File: src/rtl/sht1x_convert_if.sv
// Raw-sample handshake and Avalon-MM control bus for the SHT1x result converter.
// The master side is the bus controller / CPU fabric; the slave side is sht1x_convert.
interface sht1x_convert_if;
    logic        raw_valid;
    logic        raw_ready;
    logic        raw_kind;
    logic [15:0] raw_data;
    logic [7:0]  raw_crc;

    logic [2:0]  avs_ctrl_address;
    logic        avs_ctrl_read;
    logic        avs_ctrl_write;
    logic [31:0] avs_ctrl_writedata;
    logic [3:0]  avs_ctrl_byteenable;
    logic [31:0] avs_ctrl_readdata;
    logic        avs_ctrl_waitrequest;

    modport master (
        output raw_valid, raw_kind, raw_data, raw_crc,
        output avs_ctrl_address, avs_ctrl_read, avs_ctrl_write,
        output avs_ctrl_writedata, avs_ctrl_byteenable,
        input  raw_ready, avs_ctrl_readdata, avs_ctrl_waitrequest
    );

    modport slave (
        input  raw_valid, raw_kind, raw_data, raw_crc,
        input  avs_ctrl_address, avs_ctrl_read, avs_ctrl_write,
        input  avs_ctrl_writedata, avs_ctrl_byteenable,
        output raw_ready, avs_ctrl_readdata, avs_ctrl_waitrequest
    );
endinterface

File: src/rtl/sht1x_convert.sv
// Converts raw SHT1x temperature/humidity words to centi-units and exposes them on Avalon-MM.
// Optional sensor CRC-8 checking is enabled by defining SHT1X_CRC_CHECK_EN.
module sht1x_convert (
    input  logic           csi_MCLK_clk,
    input  logic           rsi_MRST_reset,
    sht1x_convert_if.slave bus
);

    localparam logic [31:0]        ID_WORD   = 32'hEA68_0004;
    localparam logic [15:0]        T_OFFSET  = 16'd4010;
    localparam logic [25:0]        LIN_COEF  = 26'd61572383;
    localparam logic [35:0]        SQ_COEF   = 36'd2677;
    localparam logic signed [39:0] RH_OFFSET = 40'sd3433940582;
    localparam logic signed [15:0] RH_MAX    = 16'sd10000;

    typedef enum logic [2:0] {IDLE, TEMP, SQR, LIN, SUM, CLAMP} state_t;

    state_t state, next_state;
    logic   ready_q;
    logic [3:0] bit_idx;

    logic raw_ready_c, accept, sq_step, lin_step, sum_step, load_t, load_rh, last_bit;

    logic        kind_q;
    logic [15:0] data_q;
    logic [11:0] so;
    logic [23:0] sq_acc;
    logic [37:0] lin_acc;
    logic [35:0] sq_term;
    logic signed [39:0] sum_acc;
    logic signed [15:0] rh_r;
    logic [15:0] t_value, rh_value;

    logic [15:0] t_reg, rh_reg;
    logic [7:0]  cnt;
    logic        t_valid, rh_valid, crc_err;
    logic [31:0] readdata_q, rd_mux;
    logic        crc_ok, status_rd, crc_clr;

    // ---------------- FSM: state register ----------------
    always_ff @(posedge csi_MCLK_clk or posedge rsi_MRST_reset) begin
        if (rsi_MRST_reset) begin
            state   <= IDLE;
            ready_q <= 1'b0;
            bit_idx <= 4'd0;
        end else begin
            state   <= next_state;
            ready_q <= 1'b1;
            bit_idx <= ((sq_step || lin_step) && !last_bit) ? bit_idx + 4'd1 : 4'd0;
        end
    end

    // ---------------- FSM: next state ----------------
    // NOTE: combinational blocks use blocking '=' so later lines see earlier results; flops use '<='.
    always_comb begin
        next_state = state;
        case (state)
            IDLE:    if (accept) next_state = bus.raw_kind ? SQR : TEMP;
            TEMP:    next_state = IDLE;
            SQR:     if (last_bit) next_state = LIN;
            LIN:     if (last_bit) next_state = SUM;
            SUM:     next_state = CLAMP;
            CLAMP:   next_state = IDLE;
            default: next_state = IDLE;
        endcase
    end

    // ---------------- FSM: outputs ----------------
    // NOTE: every output gets a default first so no path leaves it unassigned (no latches).
    always_comb begin
        raw_ready_c = 1'b0;
        sq_step     = 1'b0;
        lin_step    = 1'b0;
        sum_step    = 1'b0;
        load_t      = 1'b0;
        load_rh     = 1'b0;
        case (state)
            IDLE:    raw_ready_c = ready_q;
            TEMP:    load_t      = 1'b1;
            SQR:     sq_step     = 1'b1;
            LIN:     lin_step    = 1'b1;
            SUM:     sum_step    = 1'b1;
            CLAMP:   load_rh     = 1'b1;
            default: raw_ready_c = 1'b0;
        endcase
    end

    assign accept   = raw_ready_c && bus.raw_valid;
    assign last_bit = (bit_idx == 4'd11);
    assign bus.raw_ready = raw_ready_c;

    // ---------------- datapath ----------------
    assign so      = data_q[11:0];
    assign sq_term = 36'(sq_acc) * SQ_COEF;

    // NOTE: datapath registers carry no reset; the FSM never consumes them before an accept loads them.
    always_ff @(posedge csi_MCLK_clk) begin
        if (accept) begin
            kind_q  <= bus.raw_kind;
            data_q  <= bus.raw_data;
            sq_acc  <= 24'd0;
            lin_acc <= 38'd0;
        end
        if (sq_step && so[bit_idx])
            sq_acc <= sq_acc + (24'(so) << bit_idx);
        if (lin_step && so[bit_idx])
            lin_acc <= lin_acc + (38'(LIN_COEF) << bit_idx);
        if (sum_step)
            sum_acc <= $signed({2'b00, lin_acc}) - $signed({4'b0000, sq_term}) - RH_OFFSET;
    end

    assign t_value = {2'b00, data_q[13:0]} - T_OFFSET;
    assign rh_r    = sum_acc[39:24];

    always_comb begin
        if (rh_r < 16'sd0)
            rh_value = 16'd0;
        else if (rh_r > RH_MAX)
            rh_value = 16'd10000;
        else
            rh_value = rh_r;
    end

`ifdef SHT1X_CRC_CHECK_EN
    logic [7:0] crc_q;

    always_ff @(posedge csi_MCLK_clk) begin
        if (accept) crc_q <= bus.raw_crc;
    end

    // Bit-serial CRC-8 (poly 0x31, init 0) unrolled over command byte plus data word.
    function automatic logic [7:0] crc8_msb(input logic [23:0] msg);
        logic [7:0] crc;
        logic       fb;
        crc = 8'h00;
        for (int i = 23; i >= 0; i--) begin
            fb  = crc[7] ^ msg[i];
            crc = {crc[6:0], 1'b0} ^ (fb ? 8'h31 : 8'h00);
        end
        return crc;
    endfunction

    function automatic logic [7:0] rev8(input logic [7:0] v);
        logic [7:0] r;
        for (int i = 0; i < 8; i++) r[i] = v[7-i];
        return r;
    endfunction

    // The sensor ships its CRC LSB-first, so the received byte is compared reversed.
    assign crc_ok = (crc8_msb({kind_q ? 8'h05 : 8'h03, data_q}) == rev8(crc_q));

    logic unused_bits;
    assign unused_bits = ^{sum_acc[23:0], bus.avs_ctrl_writedata[31:3],
                           bus.avs_ctrl_writedata[1:0], bus.avs_ctrl_byteenable[3:1]};
`else
    assign crc_ok = 1'b1;

    logic unused_bits;
    assign unused_bits = ^{kind_q, data_q[15:14], bus.raw_crc, sum_acc[23:0],
                           bus.avs_ctrl_writedata[31:3], bus.avs_ctrl_writedata[1:0],
                           bus.avs_ctrl_byteenable[3:1]};
`endif

    // ---------------- register file ----------------
    assign status_rd = bus.avs_ctrl_read && (bus.avs_ctrl_address == 3'd3);
    assign crc_clr   = bus.avs_ctrl_write && (bus.avs_ctrl_address == 3'd3) &&
                       bus.avs_ctrl_byteenable[0] && bus.avs_ctrl_writedata[2];

    always_comb begin
        rd_mux = 32'd0;
        case (bus.avs_ctrl_address)
            3'd0:    rd_mux = ID_WORD;
            3'd1:    rd_mux = {{16{t_reg[15]}}, t_reg};
            3'd2:    rd_mux = {16'd0, rh_reg};
            3'd3:    rd_mux = {16'd0, cnt, 5'd0, crc_err, rh_valid, t_valid};
            default: rd_mux = 32'd0;
        endcase
    end

    // Later assignments win: a result load overrides a same-edge status-read clear.
    always_ff @(posedge csi_MCLK_clk or posedge rsi_MRST_reset) begin
        if (rsi_MRST_reset) begin
            readdata_q <= 32'd0;
            t_reg      <= 16'd0;
            rh_reg     <= 16'd0;
            cnt        <= 8'd0;
            t_valid    <= 1'b0;
            rh_valid   <= 1'b0;
            crc_err    <= 1'b0;
        end else begin
            if (bus.avs_ctrl_read) readdata_q <= rd_mux;
            if (status_rd) begin
                t_valid  <= 1'b0;
                rh_valid <= 1'b0;
            end
            if (crc_clr) crc_err <= 1'b0;
            if (load_t || load_rh) begin
                if (crc_ok) begin
                    cnt <= cnt + 8'd1;
                    if (load_t) begin
                        t_reg   <= t_value;
                        t_valid <= 1'b1;
                    end else begin
                        rh_reg   <= rh_value;
                        rh_valid <= 1'b1;
                    end
                end else begin
                    crc_err <= 1'b1;
                end
            end
        end
    end

    assign bus.avs_ctrl_readdata    = readdata_q;
    assign bus.avs_ctrl_waitrequest = 1'b0;

endmodule

File: src/flat_wrapper.sv
// flat-port wrapper written by rule: the top's interface ports become plain ports
module sht1x_convert_flat 
  (csi_MCLK_clk, rsi_MRST_reset, bus_raw_valid, bus_raw_kind, bus_raw_data, bus_raw_crc, bus_avs_ctrl_address, bus_avs_ctrl_read, bus_avs_ctrl_write, bus_avs_ctrl_writedata, bus_avs_ctrl_byteenable, bus_raw_ready, bus_avs_ctrl_readdata, bus_avs_ctrl_waitrequest);
  sht1x_convert_if bus_i ();
  input  logic csi_MCLK_clk;
  input  logic rsi_MRST_reset;
  input wire logic [$bits(bus_i.raw_valid)-1:0] bus_raw_valid;
  input wire logic [$bits(bus_i.raw_kind)-1:0] bus_raw_kind;
  input wire logic [$bits(bus_i.raw_data)-1:0] bus_raw_data;
  input wire logic [$bits(bus_i.raw_crc)-1:0] bus_raw_crc;
  input wire logic [$bits(bus_i.avs_ctrl_address)-1:0] bus_avs_ctrl_address;
  input wire logic [$bits(bus_i.avs_ctrl_read)-1:0] bus_avs_ctrl_read;
  input wire logic [$bits(bus_i.avs_ctrl_write)-1:0] bus_avs_ctrl_write;
  input wire logic [$bits(bus_i.avs_ctrl_writedata)-1:0] bus_avs_ctrl_writedata;
  input wire logic [$bits(bus_i.avs_ctrl_byteenable)-1:0] bus_avs_ctrl_byteenable;
  output wire logic [$bits(bus_i.raw_ready)-1:0] bus_raw_ready;
  output wire logic [$bits(bus_i.avs_ctrl_readdata)-1:0] bus_avs_ctrl_readdata;
  output wire logic [$bits(bus_i.avs_ctrl_waitrequest)-1:0] bus_avs_ctrl_waitrequest;
  assign bus_i.raw_valid = bus_raw_valid;
  assign bus_i.raw_kind = bus_raw_kind;
  assign bus_i.raw_data = bus_raw_data;
  assign bus_i.raw_crc = bus_raw_crc;
  assign bus_i.avs_ctrl_address = bus_avs_ctrl_address;
  assign bus_i.avs_ctrl_read = bus_avs_ctrl_read;
  assign bus_i.avs_ctrl_write = bus_avs_ctrl_write;
  assign bus_i.avs_ctrl_writedata = bus_avs_ctrl_writedata;
  assign bus_i.avs_ctrl_byteenable = bus_avs_ctrl_byteenable;
  assign bus_raw_ready = bus_i.raw_ready;
  assign bus_avs_ctrl_readdata = bus_i.avs_ctrl_readdata;
  assign bus_avs_ctrl_waitrequest = bus_i.avs_ctrl_waitrequest;
  sht1x_convert u_core (.csi_MCLK_clk(csi_MCLK_clk), .rsi_MRST_reset(rsi_MRST_reset), .bus(bus_i));
endmodule
File: config.mk
export PLATFORM = asap7
export DESIGN_NAME = sht1x_convert_flat
export DESIGN_NICKNAME = d
export VERILOG_FILES = /design/src/rtl/sht1x_convert_if.sv /design/src/rtl/sht1x_convert.sv /design/src/flat_wrapper.sv
export SDC_FILE = /design/constraint.sdc
export NUM_CORES = 1
export LEC_CHECK = 0
export BUFFER_PORTS_ARGS = -buffer_cell BUFx2_ASAP7_75t_R
export CAP_MARGIN = 10
export CELL_PAD_IN_SITES_DETAIL_PLACEMENT = 0
export CELL_PAD_IN_SITES_GLOBAL_PLACEMENT = 2
export CORE_MARGIN = 1
export CORE_UTILIZATION = 42
export CORNER = BC
export CTS_BUF_LIST = BUFx4_ASAP7_75t_R
export DETAILED_ROUTE_END_ITERATION = 7
export HOLD_SLACK_MARGIN = 10.0
export PLACE_DENSITY_LB_ADDON = 0.1
export RECOVER_POWER = 50
export SYNTH_ARGS = -nofsm -noshare
export SYNTH_HDL_FRONTEND = slang
export SYNTH_SLANG_ARGS = --single-unit
File: constraint.sdc
# times in ps, capacitances in fF
create_clock -name csi_MCLK_clk -period 932 [get_ports csi_MCLK_clk]
set_input_delay 186.4 -clock csi_MCLK_clk [delete_from_list [all_inputs] [get_ports csi_MCLK_clk]]
set_output_delay 186.4 -clock csi_MCLK_clk [all_outputs]
set_load 10 [all_outputs]
==> results, run 1 <==
- Among cell families on the critical path, the largest total delay comes from compound AO/OA/AOI/OAI gates.
- Summed over all instances, the cell type with the most area after synthesis is FAx1_ASAP7_75t_R.
- The fraction of the yosys area taken by sequential cells is roughly a fifth.
- The highest net fanout along the worst path is 16.
- The type of origin of the critical path is a flip-flop.
- The number of distinct standard cells referenced by the synthesized netlist is 46.
- Buffers inserted to repair hold after CTS numbered 0.
- The final standard cell utilization of the core is 43.7%.
- The first-iteration detailed-routing DRC count is 454.
- The root cell of the clock tree is BUFx4_ASAP7_75t_R.
- For this run the aggregate overflow at the end of global routing stands at 0.
- The number of buffers added on ports is 54.
- The maximum level of the CTS H-tree is 4.
- The class of the worst hold path is flip-flop to flip-flop.
- After synthesis, the cell types taking the most area are FAx1_ASAP7_75t_R 10%, XNOR2x2_ASAP7_75t_R 9.8%, DFFHQNx1_ASAP7_75t_R 9.6%.
- The clock network latency to the later pin of the worst-skew pair is 64 ps.
- The number of flip-flops under the largest register name is 38.
- The transition time of the tightest slew-check pin is 418 ps.
- The final clock period utilization by the worst path is 81.2%.
- The detailed router placed 19400 vias in this run.
- The pin count of the biggest net entering global routing is 66.
- Among the stages of the critical path, the cell type that occurs most often is FAx1_ASAP7_75t_R.
- From synthesis to final layout, the design area changed by 3.06%.
- The initial utilization of the core area, before any placement, comes to between 40% and 50%.
- The boundary pin count is 103.
- The total track usage is 10.4%.
- Post-CTS timing repair inserted 0 buffers for setup.
- Headroom to the max-slew limit came out at -30.7%.
- Ranked by flip-flop count, first place goes to u_core.lin_acc.
- TritonCTS created 17 clock buffers.
- Measured along the y axis, the die boundary spans 27.6 µm.
- STA puts the critical path data required time at 994 ps.
- The total of fill cells in the finished design is 3508.
- The kind of end point of the critical path is a flip-flop.
- The area fraction of the dominant cell type after synthesis is 10.2%.
- The number of global-route vias before repair is about 18000.
- The number of warnings reported in the yosys synthesis log is 1.
- The register cell area after layout is 51.2 µm².
- The DRC violations left is 0.
- The total half-perimeter wirelength after legalization and detailed placement is 5330 µm.
- The clock tree from TritonCTS is done.
- The x dimension of the die is around 28 µm.
- Counting along the longest clock path gives a buffer depth of 2.
- The number of synthesized register bits is 156.
- Across the run, the number of max-cap violations was 1.
- For the worst setup path, the data arrival time is 819 ps.
- The first global-routing pass estimated 9890 µm of wire.
- Among all stages on the critical path, the largest delay is contributed by DFFHQNx1_ASAP7_75t_R.
- The ratio of routed vias to standard cells is 7.75.
- The final number of max-transition violations is 66.
- The mean cell area of the mapped netlist is 0.123 µm².
- The combined buffer and inverter count along the critical path is 2.
- The standard cell core area is about 650 µm².
- The path type of the worst setup path is flip-flop to flip-flop.
- The cell count after synthesis came out at between 2000 and 2500.
- Traced cell by cell, the critical path runs through NOR2x2 -> FAx1 -> INVx1 -> FAx1 -> FAx1 -> INVx1 -> FAx1 -> XOR2x2 -> NAND2x1 -> OR3x1 -> OR3x1 -> AO21x1 -> OA211x2 -> OA21x2 -> OA211x2 -> OR4x1 -> AND2x2 -> AO221x1 -> AO21x2 -> AO21x1 -> OR5x1 -> OA211x2.
- The area of the die is 761 µm².
- The number of antenna repair diodes is 0.
- Based on the critical path, the design can be clocked at up to about 1300 MHz.
- The final layout contains routed wiring with a total length of between 6000 and 7000 µm.
- Summed over all failing endpoints, the final setup total negative slack is 0 ps.
- The final reports fail on capacitance limit, slew limit.
- The number of nets still failing antenna checks after routing is 0.
- The clock-pin slew of the registers on the worst-case setup and hold paths is approximately 22 ps.
- In this design, the stage delay of the slowest critical-path cell is 87 ps.
- The cell area after synthesis is 275 µm².
- The CTS sink count is 156.
- In the final layout, the share of cells above drive strength 1 is 37.7%.
- The setup slack after layout is ~170 ps.
- The multi-input combinational cells in the finished layout cover a total of 203 µm².
- Of all flip-flops after synthesis, the portion carrying an async set or reset was 41.7%.
- Setup repair after global routing left no endpoint under its margin.
- The wire length per cell is 2.62 µm.
- The number of rows created at floorplan is 94.
- At the end of routability-driven placement, the weighted congestion stood at 0.587.
- The time the final worst path needs with I/O delays and setup is 757 ps.
- The final setup skew is 6.31 ps.
- The final-report hold violation count is 0.
- On the final layout, the worst hold slack is 35.3 ps.
- At the placement stage, the worst setup path has a slack of 168 ps.
- For this run, the leading register cell type out of synthesis is DFFHQNx1_ASAP7_75t_R.
- The number of nets in the layout is 2466.
- The count of final setup violators is 0.
- The number of gates resized after CTS was 0.
- The run finished, with violations left.
- The iteration count of the initial detailed-routing pass is 4.
## layout make-up
cell class / instances / share of cell area (%)
multi-input cells: 1701 / 71.5
repair buffers: 60 / 1.57
flip-flops and latches: 156 / 18.1
well taps: 236 / 2.43
clock buffers: 17 / 0.612
clock inverters: 15 / 0.813
inverters: 256 / 3.95
tie cells: 67 / 1.03
## worst paths after layout
path / startpoint / endpoint / slack [ps] / depth (start not counted)
hold reg to reg: u_core.sum_acc[27] / u_core.rh_reg[3] / 35 / 1
setup / recovery: u_core.sq_acc[0] / u_core.sum_acc[37] / 175 / 22
hold / removal: u_core.sum_acc[27] / u_core.rh_reg[3] / 35 / 1
min in group asynchronous: rsi_MRST_reset / u_core.t_reg[5] / 220 / 2
setup reg to reg: u_core.sq_acc[0] / u_core.sum_acc[37] / 175 / 22
max in group asynchronous: rsi_MRST_reset / u_core.rh_reg[1] / 632 / 2
## synthesized netlist by cell type (10+ instances only)
master and instances:
OAI22x1_ASAP7_75t_R 31, NOR2x1_ASAP7_75t_R 77, AND3x1_ASAP7_75t_R 97, OA21x2_ASAP7_75t_R 137
AO21x1_ASAP7_75t_R 179, AND2x2_ASAP7_75t_R 110, XOR2x2_ASAP7_75t_R 84, AO221x1_ASAP7_75t_R 14
AO32x1_ASAP7_75t_R 17, AND4x1_ASAP7_75t_R 17, AOI21x1_ASAP7_75t_R 28, FAx1_ASAP7_75t_R 138
AO22x1_ASAP7_75t_R 10, OR2x2_ASAP7_75t_R 102, OAI21x1_ASAP7_75t_R 73, OR4x1_ASAP7_75t_R 13
MAJx2_ASAP7_75t_R 73, NAND2x1_ASAP7_75t_R 128, OR3x1_ASAP7_75t_R 80, OA211x2_ASAP7_75t_R 61
XNOR2x2_ASAP7_75t_R 168, DFFHQNx1_ASAP7_75t_R 91, BUFx2_ASAP7_75t_R 121, DFFASRHQNx1_ASAP7_75t_R 65
INVx1_ASAP7_75t_R 256
## routing by layer
| layer | track usage, % | wire (µm) | vias up |
|---|---|---|---|
| M6 | 0 | 0 | 0 |
| M5 | 1.41 | 83 | 0 |
| M7 | 0 | 0 | - |
| M2 | 24.7 | 2730 | 11400 |
| M3 | 22.0 | 3420 | 764 |
| M1 | - | - | 7213 |
| M4 | 1.87 | 339 | 67 |
## kinds of logic after synthesis
logic type	after synthesis	share of synthesized area [%]
and+or+nand+nor	636	20.7
xor gates and xnor gates	252	14.7
adders and majority gates	211	13.7
other	2	0.0318
AOI/OAI and AO/OA	602	24.7
DFF	156	18.6
buffers and inverters	386	7.63
## cells in the final DEF (no fill, tap or decap), types with 6 or more instances in the layout
master,instances
DFFHQNx1_ASAP7_75t_R,91
TIEHIx1_ASAP7_75t_R,66
OR2x2_ASAP7_75t_R,102
AND4x1_ASAP7_75t_R,17
AND3x1_ASAP7_75t_R,97
FAx1_ASAP7_75t_R,138
OA211x2_ASAP7_75t_R,61
MAJx2_ASAP7_75t_R,73
AOI21x1_ASAP7_75t_R,28
XOR2x2_ASAP7_75t_R,84
AO22x1_ASAP7_75t_R,10
AO221x1_ASAP7_75t_R,14
OR3x1_ASAP7_75t_R,80
AO211x2_ASAP7_75t_R,7
AO21x1_ASAP7_75t_R,179
OAI22x1_ASAP7_75t_R,31
DFFASRHQNx1_ASAP7_75t_R,65
OA22x2_ASAP7_75t_R,9
INVx1_ASAP7_75t_R,257
AND2x2_ASAP7_75t_R,110
OAI21x1_ASAP7_75t_R,73
AO32x1_ASAP7_75t_R,17
NOR2x1_ASAP7_75t_R,77
OR4x1_ASAP7_75t_R,13
NAND3x1_ASAP7_75t_R,6
AOI22x1_ASAP7_75t_R,9
BUFx4_ASAP7_75t_R,17
AOI221x1_ASAP7_75t_R,7
AOI211x1_ASAP7_75t_R,7
OA21x2_ASAP7_75t_R,137
NAND2x1_ASAP7_75t_R,128
XNOR2x2_ASAP7_75t_R,168
BUFx2_ASAP7_75t_R,55
## per-stage QoR
stage	instance area (µm²)	std cells
2_1_floorplan	278	2310
3_3_place_gp	279	2476
3_5_place_dp	279	2476
4_1_cts	283	2508
5_1_grt	283	2508
6_report	283	2508
## worst reg2reg max path, stage by stage, from the launching register on
cell                  delay, ps
DFFHQNx1_ASAP7_75t_R         87
NOR2x2_ASAP7_75t_R           42
FAx1_ASAP7_75t_R             43
INVx1_ASAP7_75t_R            16
FAx1_ASAP7_75t_R             50
FAx1_ASAP7_75t_R             40
INVx1_ASAP7_75t_R            16
FAx1_ASAP7_75t_R             60
XOR2x2_ASAP7_75t_R           45
NAND2x1_ASAP7_75t_R          10
OR3x1_ASAP7_75t_R            24
OR3x1_ASAP7_75t_R            21
AO21x1_ASAP7_75t_R           16
OA211x2_ASAP7_75t_R          29
OA21x2_ASAP7_75t_R           30
OA211x2_ASAP7_75t_R          27
OR4x1_ASAP7_75t_R            31
AND2x2_ASAP7_75t_R           22
AO221x1_ASAP7_75t_R          21
AO21x2_ASAP7_75t_R           24
AO21x1_ASAP7_75t_R           38
OR5x1_ASAP7_75t_R            38
OA211x2_ASAP7_75t_R          28
Power of run 1 is not shown: default switching activity piles up to over one toggle a cycle in this logic, so the estimate is an artifact.
==> inputs of run 2 (changes only) <==
==> constraint.sdc (replaced) <==
# times in ps, capacitances in fF
create_clock -name csi_MCLK_clk -period 750 [get_ports csi_MCLK_clk]
set_input_delay 150 -clock csi_MCLK_clk [delete_from_list [all_inputs] [get_ports csi_MCLK_clk]]
set_output_delay 150 -clock csi_MCLK_clk [all_outputs]
set_load 10 [all_outputs]
==> results, run 2 (synthesized netlist as in run 1, its figures left out) <==
- More flip-flops sit in one register than any other, and that register is u_core.lin_acc.
- The aggregate routed wire length is 6600 µm.
- After clock tree synthesis, the setup repair step added 0 buffers.
- The library cells used most frequently in the layout, excluding fill and tap cells, are 258 x INVx1_ASAP7_75t_R, 179 x AO21x1_ASAP7_75t_R, 168 x XNOR2x2_ASAP7_75t_R.
- STA puts the critical path data required time at 799 ps.
- The number of gates resized after CTS was 0.
- The number of global-route vias before repair is about 17000.
- The number of antenna repair diodes is 0.
- After clock tree synthesis, the flow added hold-fix buffers numbering 0.
- After clock tree synthesis, the clock-pin slew on the worst setup and hold paths is roughly 22 ps.
- The final-report hold violation count is 0.
- Measured against its own limit, the worst slew margin works out to -31.7%.
- The floorplan has 94 rows.
- The worst flop-to-flop path startpoint is u_core.sq_acc[10].
- The checks that failed: capacitance limit, slew limit.
- The total track usage is 10.4%.
- The CTS sink count is around 160.
- The number of nets in the layout is 2493.
- The class of the worst hold path is flip-flop to flip-flop.
- Dividing the detail-routed wire length by the instance count gives about 2.6 µm.
- Leaving out fill and tap cells, the most frequent cell in the layout is INVx1_ASAP7_75t_R.
- The final number of max-transition violations was 66.
- The data arrival time of the critical path is 757 ps.
- The post-route netlist has 38.4% of its cells at a drive strength greater than 1.
- For the worst flop-to-flop path, the logic depth is 23.
- The starting density of the core is 42.4%.
- The endpoint identified for the worst register-to-register timing path is u_core.sum_acc[35].
- The aggregate global routing overflow is 0.
- Setup violations remaining at the end of the flow were counted as 0.
- The highest net fanout along the worst path is 9.
- The maximum achievable frequency is 1410 MHz.
- The time the final worst path needs with I/O delays and setup is approximately 700 ps.
- Dividing the detail-routed via count by the number of cells gives about 7.7.
- The tightest hold path in the finished design has a slack of between 30 and 40 ps.
- The area overhead of the layout relative to synthesis is 3.75%.
- The number of buffers between clock root and the deepest sink is 2.
- The kind of end point of the critical path is a flip-flop.
- The total half-perimeter wirelength after legalization and detailed placement is 5380 µm.
- The DRC violations left is 0.
- The final clock period utilization by the worst path is 94.4%.
- The wire length of the first global-routing pass is 9960 µm.
- Across the run, the number of max-cap violations was 1.
- The iteration count of the initial detailed-routing pass is 4.
- In this run the worst setup path begins at u_core.sq_acc[10].
- The first-iteration detailed-routing DRC count is between 400 and 500.
- In this run the tool buffered the top-level ports with 54 buffer cells.
- The number of flip-flops under the largest register name is 38.
- The H-tree was split into 4 levels.
- The flow ran to the end, but the final reports show violations.
- TritonCTS created 17 clock buffers.
- In this run the vertical extent of the chip is approximately 28 µm.
- The via count of the routed design is a little under 20000.
- The standard cell core area is 648 µm².
- Setup repair after global routing left no endpoint under its margin.
- The worst setup path is launched from a flip-flop.
- The number of nets still failing antenna checks after routing is 0.
- For flop-to-flop paths, the worst setup slack is 42 ps.
- The die covers around 760 µm².
- The die is 27.6 µm wide.
- The weighted congestion reported at the end of routability-driven placement is 0.589.
- The end point of the critical path is u_core.sum_acc[35].
- The later pin in the worst-skew pair is clocked with a latency of 64 ps.
- Setup total negative slack on the finished layout was measured at 0 ps.
- The clock tree from TritonCTS is done.
- Clock skew on the completed layout was measured at 6.40 ps.
- The setup path with the least slack is of type flip-flop to flip-flop.
- 103 I/O pins were placed.
- Entering global routing, the biggest net connects 67 pins.
- The transition time of the tightest slew-check pin is 421 ps.
- The cell sitting at the root of the clock tree is a BUFx4_ASAP7_75t_R.
==> run 2: cell count changes in the layout (fill, tap and decap cells not counted) <==
| cell | change |
|---|---|
| INVx2_ASAP7_75t_R | +1 |
| BUFx2_ASAP7_75t_R | +1 |
| BUFx3_ASAP7_75t_R | +24 |
| BUFx6f_ASAP7_75t_R | +2 |
| INVx4_ASAP7_75t_R | -1 |
| CKINVDCx5p33_ASAP7_75t_R | -2 |
| INVx6_ASAP7_75t_R | -1 |
| INVx5_ASAP7_75t_R | +1 |
| INVx3_ASAP7_75t_R | +1 |
| INVx1_ASAP7_75t_R | +1 |
==> run 2: per-stage QoR <==
stage                     utilization [%]  instance area [µm²]  setup WS [ps]  instances
after floorplan                         -                  278           71.9       2310
after global placement               43.5                  282           36.3       2503
after detailed placement             43.5                  282           35.8       2503
after CTS                            44.0                  285           36.2       2535
after global routing                 44.0                  285           12.5       2535
final                                44.0                  285           42.0       2535
==> run 2: worst max-delay path: stages (launching register included) <==
cell	delay [ps]
DFFHQNx1_ASAP7_75t_R	67
XOR2x2_ASAP7_75t_R	42
FAx1_ASAP7_75t_R	44
FAx1_ASAP7_75t_R	39
INVx1_ASAP7_75t_R	14
FAx1_ASAP7_75t_R	31
INVx1_ASAP7_75t_R	15
FAx1_ASAP7_75t_R	63
XOR2x2_ASAP7_75t_R	39
NAND2x1_ASAP7_75t_R	16
OR3x1_ASAP7_75t_R	27
OR3x1_ASAP7_75t_R	21
AO21x1_ASAP7_75t_R	15
OA211x2_ASAP7_75t_R	29
OA21x2_ASAP7_75t_R	27
OA211x2_ASAP7_75t_R	25
OR4x1_ASAP7_75t_R	30
AND2x2_ASAP7_75t_R	21
AO221x1_ASAP7_75t_R	20
AO21x2_ASAP7_75t_R	24
AO21x1_ASAP7_75t_R	27
BUFx3_ASAP7_75t_R	22
OA21x2_ASAP7_75t_R	19
AOI22x1_ASAP7_75t_R	10
==> run 2: metal layers <==
| metal | up-vias | track usage [%] | routed length (µm) |
|---|---|---|---|
| M3 | 706 | 22.4 | 3460 |
| M6 | 0 | 0 | 0 |
| M7 | - | 0 | 0 |
| M1 | 7264 | - | - |
| M5 | 0 | 1.28 | 60 |
| M4 | 52 | 1.81 | 334 |
| M2 | 11400 | 24.7 | 2740 |
==> run 2: worst min path at each step <==
stage	cells past startpoint	slack, ps	from	to
floorplan	1	36	u_core.sum_acc[33]	u_core.sum_acc[33]
detailed placement	1	39	u_core.bus.avs_ctrl_readdata[7]	u_core.bus.avs_ctrl_readdata[7]
CTS	1	39	u_core.bus.avs_ctrl_readdata[7]	u_core.bus.avs_ctrl_readdata[7]
global route	1	40	u_core.bus.avs_ctrl_readdata[7]	u_core.bus.avs_ctrl_readdata[7]
finish	1	38	u_core.sum_acc[36]	u_core.rh_reg[12]
global placement	1	39	u_core.bus.avs_ctrl_readdata[2]	u_core.bus.avs_ctrl_readdata[2]
==> run 2: cell type report <==
type / instances / area [µm²]
Sequential cell: 156 / 51.2
Clock buffer: 17 / 1.74
Tie cell: 67 / 2.93
Inverter: 256 / 11.2
Multi-Input combinational cell: 1701 / 203
Tap cell: 236 / 6.88
Clock inverter: 15 / 1.74
Timing Repair Buffer: 87 / 6.91
Fill cell: 3554 / 363
Power of run 2 is left out for the same reason.
